**src/rtl/branch_sequencer_if.sv**
```systemverilog
// Branch sequencer bus: decoded branch operands toward the sequencer and
// the PC update, CON flag and completion status coming back.
interface branch_sequencer_if #(
    parameter int CNT_W = 16
);
    logic              start;
    logic              abort;
    logic [31:0]       ir;
    logic [31:0]       ra_value;
    logic [31:0]       pc;
    logic              con;
    logic              pc_load;
    logic [31:0]       pc_next;
    logic              busy;
    logic              done;
    logic [CNT_W-1:0]  taken_count;

    // start is a single-cycle request that is only accepted while busy is low;
    // there is no back-pressure beyond that, and pc_next is valid only with pc_load.
    modport master (
        output start, abort, ir, ra_value, pc,
        input  con, pc_load, pc_next, busy, done, taken_count
    );

    modport slave (
        input  start, abort, ir, ra_value, pc,
        output con, pc_load, pc_next, busy, done, taken_count
    );
endinterface

```
**src/rtl/branch_sequencer.sv**
```systemverilog
// Conditional branch sequencer: captures operands, evaluates the branch
// condition into CON, computes PC + sign-extended displacement and commits it.
module branch_sequencer #(
    parameter int CNT_W = 16
) (
    input  logic                     clock,
    input  logic                     clear,
    branch_sequencer_if.slave        bus,
    output logic [1:0]               fsm_state
);
    typedef enum logic [1:0] {
        IDLE    = 2'd0,
        CAPTURE = 2'd1,
        RESOLVE = 2'd2,
        COMMIT  = 2'd3
    } state_t;

    state_t            state;
    logic [20:0]       lat_ir;
    logic [31:0]       lat_ra;
    logic [31:0]       lat_pc;
    logic              con_q;
    logic              pc_load_q;
    logic [31:0]       pc_next_q;
    logic              done_q;
    logic [CNT_W-1:0]  count_q;

    logic              cond;
    logic [31:0]       target;

    always_comb begin
        cond = 1'b0;
        case (lat_ir[20:19])
            2'd0: cond = (lat_ra == 32'd0);
            2'd1: cond = (lat_ra != 32'd0);
            2'd2: cond = ~lat_ra[31];
            2'd3: cond = lat_ra[31];
            default: cond = 1'b0;
        endcase
    end

    // 32-bit add wraps naturally; no overflow is reported
    assign target = lat_pc + {{13{lat_ir[18]}}, lat_ir[18:0]};

    always_ff @(posedge clock or posedge clear) begin
        if (clear) begin
            state     <= IDLE;
            lat_ir    <= '0;
            lat_ra    <= '0;
            lat_pc    <= '0;
            con_q     <= 1'b0;
            pc_load_q <= 1'b0;
            pc_next_q <= '0;
            done_q    <= 1'b0;
            count_q   <= '0;
        end else begin
            pc_load_q <= 1'b0;
            done_q    <= 1'b0;
            if (bus.abort) begin
                state <= IDLE;
            end else begin
                case (state)
                    IDLE: begin
                        if (bus.start) begin
                            lat_ir <= bus.ir[20:0];
                            lat_ra <= bus.ra_value;
                            lat_pc <= bus.pc;
                            state  <= CAPTURE;
                        end
                    end
                    CAPTURE: begin
                        con_q <= cond;
                        state <= RESOLVE;
                    end
                    RESOLVE: begin
                        pc_load_q <= con_q;
                        done_q    <= 1'b1;
                        // pc_next only moves for taken branches so it holds otherwise
                        if (con_q) begin
                            pc_next_q <= target;
                        end
                        state <= COMMIT;
                    end
                    COMMIT: begin
                        if (pc_load_q && !(&count_q)) begin
                            count_q <= count_q + 1'b1;
                        end
                        state <= IDLE;
                    end
                    default: state <= IDLE;
                endcase
            end
        end
    end

    assign bus.con         = con_q;
    assign bus.pc_load     = pc_load_q;
    assign bus.pc_next     = pc_next_q;
    assign bus.busy        = (state != IDLE);
    assign bus.done        = done_q;
    assign bus.taken_count = count_q;
    assign fsm_state       = state;
endmodule

```
**src/flat_wrapper.sv**
```systemverilog
// flat-port wrapper written by rule: the top's interface ports become plain ports
module branch_sequencer_flat 
#(
    parameter int CNT_W = 16
)
  (clock, clear, fsm_state, bus_start, bus_abort, bus_ir, bus_ra_value, bus_pc, bus_con, bus_pc_load, bus_pc_next, bus_busy, bus_done, bus_taken_count);
  branch_sequencer_if #(.CNT_W(CNT_W)) bus_i ();
  input  logic clock;
  input  logic clear;
  output logic [1:0] fsm_state;
  input wire logic [$bits(bus_i.start)-1:0] bus_start;
  input wire logic [$bits(bus_i.abort)-1:0] bus_abort;
  input wire logic [$bits(bus_i.ir)-1:0] bus_ir;
  input wire logic [$bits(bus_i.ra_value)-1:0] bus_ra_value;
  input wire logic [$bits(bus_i.pc)-1:0] bus_pc;
  output wire logic [$bits(bus_i.con)-1:0] bus_con;
  output wire logic [$bits(bus_i.pc_load)-1:0] bus_pc_load;
  output wire logic [$bits(bus_i.pc_next)-1:0] bus_pc_next;
  output wire logic [$bits(bus_i.busy)-1:0] bus_busy;
  output wire logic [$bits(bus_i.done)-1:0] bus_done;
  output wire logic [$bits(bus_i.taken_count)-1:0] bus_taken_count;
  assign bus_i.start = bus_start;
  assign bus_i.abort = bus_abort;
  assign bus_i.ir = bus_ir;
  assign bus_i.ra_value = bus_ra_value;
  assign bus_i.pc = bus_pc;
  assign bus_con = bus_i.con;
  assign bus_pc_load = bus_i.pc_load;
  assign bus_pc_next = bus_i.pc_next;
  assign bus_busy = bus_i.busy;
  assign bus_done = bus_i.done;
  assign bus_taken_count = bus_i.taken_count;
  branch_sequencer #(.CNT_W(CNT_W)) u_core (.clock(clock), .clear(clear), .bus(bus_i), .fsm_state(fsm_state));
endmodule
```
**config.mk**
```make
export PLATFORM = asap7
export DESIGN_NAME = branch_sequencer_flat
export DESIGN_NICKNAME = d
export VERILOG_FILES = /design/src/rtl/branch_sequencer_if.sv /design/src/rtl/branch_sequencer.sv /design/src/flat_wrapper.sv
export SDC_FILE = /design/constraint.sdc
export NUM_CORES = 1
export LEC_CHECK = 0
export BUFFER_PORTS_ARGS = -buffer_cell BUFx2_ASAP7_75t_R
export CAP_MARGIN = 20
export CORE_MARGIN = 2.5
export CORE_UTILIZATION = 35
export CORNER = BC
export DETAILED_ROUTE_END_ITERATION = 12
export SYNTH_ARGS = -nofsm -noshare
export SYNTH_HDL_FRONTEND = slang
export SYNTH_SLANG_ARGS = --single-unit
```
**constraint.sdc**
```tcl
# times in ps, capacitances in fF
create_clock -name clock -period 250 [get_ports clock]
set_input_delay 12.5 -clock clock [delete_from_list [all_inputs] [get_ports clock]]
set_output_delay 12.5 -clock clock [all_outputs]
set_load 0.5 [all_outputs]
```
==> Word level (Yosys, flattened, before mapping) <==
Index checks and enable logic that the tools add are counted.
{ "totals": {"wordCells": 40, "out_inout_bits": 54, "regBits": 138} }
{ "classes": {"bitwise_logic": 2, "muxes": 8, "reduce_logical": 12, "eq_ne": 7, "n_addsub": 2} }
{ "ops": {"columns": ["op", "count"], "rows": [
  ["$add 32x32->32", 1],
  ["$logic_not 32->1", 1],
  ["$reduce_bool 32->1", 1],
  ["$add 16x1->16 const B", 1],
  ["$reduce_and 16->1", 1],
  ["$reduce_and 3->1", 3],
  ["$eq 2x2->1 const B", 4],
  ["$pmux 2 s4", 1],
  ["$eq 2x1->1 const B", 2],
  ["$logic_not 2->1", 2],
  ["$mux 1", 4],
  ["$mux 2", 2],
  ["$pmux 1 s4", 1],
  ["$ne 3x3->1 const B", 1],
  ["$not 1->1", 2],
  ["$reduce_and 2->1", 1],
  ["$reduce_bool 2->1", 1],
  ["$logic_and 1x1->1", 1],
  ["$logic_not 1->1", 1]
]} }

==> Logic depth before layout (Yosys ltp) <==
{ "logic_depth": {"word_depth": 4, "mapped_depth": 9, "ltp_nobuf": 9} }

==> Worst setup path before layout <==
No wires, ideal clock.
{ "synth_timing": {"kind": "flip-flop to flip-flop", "start": "register u_core.lat_ir[0]", "end": "register u_core.pc_next_q[26], in the netlist u_core.bus.pc_next[26]", "setup_ps": 14.7, "synth_period_minus_slack_ps": 266.2, "stages_incl_launch_ff": 10, "required_ps": 235.3, "slack_ps": -16.2, "arrival_time_ps": 251.6, "n_path_buf": 0, "cell_sequence": "DFFASRHQNx1 > NOR2x1 > FAx1 > MAJx2 > OA221x2 > OR4x1 > AO211x2 > OA211x2 > XNOR2x2 > OA21x2"} }
{ "synth_between": {"elab_chain_len": 1} }
{ "synth_rtl": {"columns": ["item", "line_no", "text"], "rows": [
  ["start: declaration", "branch_sequencer.sv:19", "logic [20:0] lat_ir;"],
  ["start signal: assignment", "branch_sequencer.sv:65", "lat_ir <= bus.ir[20:0];"],
  ["$add 32x32->32", "branch_sequencer.sv:43", "assign target = lat_pc + {{13{lat_ir[18]}}, lat_ir[18:0]};"],
  ["end signal: assignment", "branch_sequencer.sv:80", "pc_next_q <= target;"],
  ["end: declaration", "branch_sequencer.sv:24", "logic [31:0] pc_next_q;"]
]} }
No other way between the ends.
A chain may end at the register's enable or synchronous reset.

==> Worst setup path after layout <==
Ends and elaborated chain as after synthesis.

==> reports/qor.txt <==
Initial Util - 0.3577
1st-iter DRT viols - 211
Slew headroom - 0.6163
DRC violations left - 0
gr ovfl total - 0
share of cells above drive strength 1 - 0.5885
r2r worst-path depth - 9
Peak Freq - 3731 MHz
Power Total - 4285 uW
sequential cell area - 52.31 sq um
final setup TNS - -115.7 ps
maxcap violations - 0
failing checks - setup timing
Top FF cell, synth - DFFASRHQNx1
Seq/Total Area, Yosys - 0.4263
CTS tree - done
Peak VDD IR - 0.006815 V
Yosys top cell by area - DFFASRHQNx1
Core Box Area - 343.0 sq um
YS warnings - 1
final setup vio count - 10
Tot GR Track Use - 0.06723
clock power share - 0.188
Worst-Skew Late Latency - 64 ps
internal power - 2834 uW
routability cong. - 0.5569
WL/cell - 1.987 microns
die height - 23.72 microns
I/O Buffers - 142
Max FO, Critical Path - 4
DPL Wire Length - 2.352 mm
final hold violation count - 0
syn_area_per_cell - 0.1463 sq um
setup ws final - -18.02 ps
number of fill cells - 1758
count of cell types in the netlist - 40
switching share of power - 0.3386
pin count of the biggest net entering global routing - 56
top post-synthesis cells by area - DFFASRHQNx1 43%, OA21x2 10%, NAND2x1 7.8%, XNOR2x2 5.5%, AO21x1 3.2%
leakage - 0.09954 uW
top cell type's share of synthesized area - 0.4263
Gate Count Post-Synth - 839
CTS buffer count - 17
CP required - 298 ps
DP Worst Slack - -17.42 ps
GR peak layer - M2
Worst EP arrival - 316 ps
vias in the first global route - 9341
HP Class - primary input to async pin
slew of the pin with the lowest slew margin - 122.8 ps
FP Rows - 68
Via Count - 10410
Critical Path Start Type - register
Pre-antenna DRT Iters - 4
Hold Slack - 6.408 ps
sequential fraction of design power - 0.291
Root Buffer - BUFx4
WS Path Type - register to register
clock-pin transition on the worst setup and hold timing paths - 14 ps
Comb power frac - 0.521
CTS Buffer Depth - 2
placed insts - 1277
Synth Register Bits - 138
NumNets Final - 1620
H-tree levels - 4
Clock Skew - 4.800 ps
post-layout minimum cycle time - 268.0 ps
outcome - finished with violations
synthesized area - 122.7 sq um
Final period util - 1.072
final WL - 3.312 mm
Via density - 6.242
Final Max Slew Viols - 0
Global Route M4 Usage - 0.02550
layout overhead on the synthesized area - 44.45%
n_diodes - 0
M2 usage - 0.1456
endpoint class of the critical path - register
CTS sink count - 138
R2R Path End - u_core.bus.pc_next[26]
Power Density - 24180 mW/mm^2
worst r2r src - u_core.lat_ir[0]
Async SR Flop Fraction - 1.000
Final Non-Filler Cells - 1667
Worst R2R Setup Slack - -18 ps
RSZ-0062 raised after global routing - yes
Routed Antenna Nets - 0
first-pass GRT wire length - 4.862 mm
Die Area - 562.8 sq um
multi-input combinational cell area - 63.47 sq um
Die Width - 23.72 microns
Psw - 1451 uW
M3 usage - 0.1354
IO Pins - 154
flip-flops by register name, indices dropped and copies added, names as in the netlist, 2 cells and up:
register	count
u_core.fsm_state	2
u_core.lat_ir	21
u_core.lat_ra	32
u_core.bus.taken_count	16
u_core.lat_pc	32
u_core.bus.pc_next	32
metal layers:
metal / routed length, microns / share of wire
M3: 1608 / 0.49
M7: 0 / 0
M2: 1256 / 0.38
M6: 0 / 0
M4: 299 / 0.090
M5: 147 / 0.044
worst max path at each step:
stage                           startpoint                     end  slack [ps]  cells after the start
final                     u_core.lat_ir[0]  u_core.bus.pc_next[26]         -18                      9
after global routing      u_core.lat_ir[0]  u_core.bus.pc_next[18]         -25                      9
after CTS                 u_core.lat_ir[0]  u_core.bus.pc_next[26]         -14                      9
after detailed placement  u_core.lat_ir[1]  u_core.bus.pc_next[18]         -17                      9
after global placement    u_core.lat_ir[1]  u_core.bus.pc_next[26]         -15                      9
after floorplan           u_core.lat_ir[0]  u_core.bus.pc_next[26]         -16                      9
kinds of logic after synthesis:
logic type	synth area share
AO/OA/AOI/OAI	0.2216
XOR/XNOR	0.09197
adder cells (fa/ha/maj)	0.01129
buffers and inverters	0.05680
flip-flops	0.4263
other	0.0003565
AND/OR/NAND/NOR	0.1917
layout by cell type (no fill, tap or decap), types with 4 or more instances in the layout:
cell type,synthesis,final
BUFx2,46,494
DFFASRHQNx1,138,138
TIEHIx1,1,138
OA21x2,123,123
NAND2x1,110,109
BUFx3,2,75
INVx1,74,73
AO21x1,45,44
XNOR2x2,42,42
AND2x2,31,31
OR4x1,26,25
XOR2x2,24,24
OR3x1,23,23
OR2x2,22,22
BUFx10,0,16
OA211x2,13,13
AND4x1,12,12
OR5x1,10,10
OA22x2,10,10
OAI21x1,10,10
AND3x1,9,9
NOR2x1,9,9
MAJx2,9,9
AO211x2,8,8
AOI21x1,6,6
INVx4,0,6
AO221x1,5,5
BUFx6f,1,5
OA222x2,4,4
XNOR2x1,4,4
AND5x1,4,4
power by group through the flow:
| stage | sequential [uW] | clock, uW | combinational (uW) |
|---|---|---|---|
| floorplan | 1250 | 0 | 1590 |
| global placement | 1260 | 0 | 1990 |
| detailed placement | 1270 | 0 | 1990 |
| CTS | 1250 | 816 | 2200 |
| global route | 1260 | 844 | 2340 |
| finish | 1250 | 805 | 2230 |
worst max-delay path, cell delays in order, from the launching register on:
cell and delay [ps]:
DFFASRHQNx1 46, NOR2x1 17, FAx1 20, MAJx2 26, OA221x2 32, OR4x1 30, AO211x2 18, OA211x2 25
XNOR2x2 21, OA21x2 14
area by class of cell:
class                   instances  area share
inverters                      75     0.01875
clock inverters                12    0.007321
repair buffers                573      0.2439
flip-flops and latches        138      0.2951
multi-input cells             576      0.3581
well taps                     136     0.02237
tie cells                     138     0.03405
clock buffers                  19     0.02040
cells in the mapped netlist, types with 2 or more instances:
cell type and number:
DFFASRHQNx1 138, OA21x2 123, NAND2x1 110, INVx1 74, BUFx2 46, AO21x1 45
XNOR2x2 42, AND2x2 31, OR4x1 26, XOR2x2 24, OR3x1 23, OR2x2 22
OA211x2 13, AND4x1 12, OA22x2 10, OAI21x1 10, OR5x1 10, AND3x1 9
MAJx2 9, NOR2x1 9, AO211x2 8, AOI21x1 6, AO221x1 5, AND5x1 4
OA222x2 4, XNOR2x1 4, AO22x1 3, AO32x1 3, OA31x2 3, AO31x2 2
BUFx3 2
through the flow:
| step | utilization | cell area [sq um] |
|---|---|---|
| 2_1_floorplan | - | 128.7 |
| 3_3_place_gp | 0.4255 | 146.0 |
| 4_1_cts | 0.4968 | 170.4 |
| 5_1_grt | 0.5167 | 177.2 |
| 3_5_place_dp | 0.4255 | 146.0 |
| 6_report | 0.5167 | 177.2 |
timing repair:
action | in CTS | in global routing
endpoints found under the hold margin | 126 | 88
hold buffers | 263 | 88
resized for setup | 1 | 1
setup endpoints to repair | 13 | 16
setup buffers | 4 | 4
pin swaps | 5 | 8
Note: power is estimated with default switching activity, not from simulation.
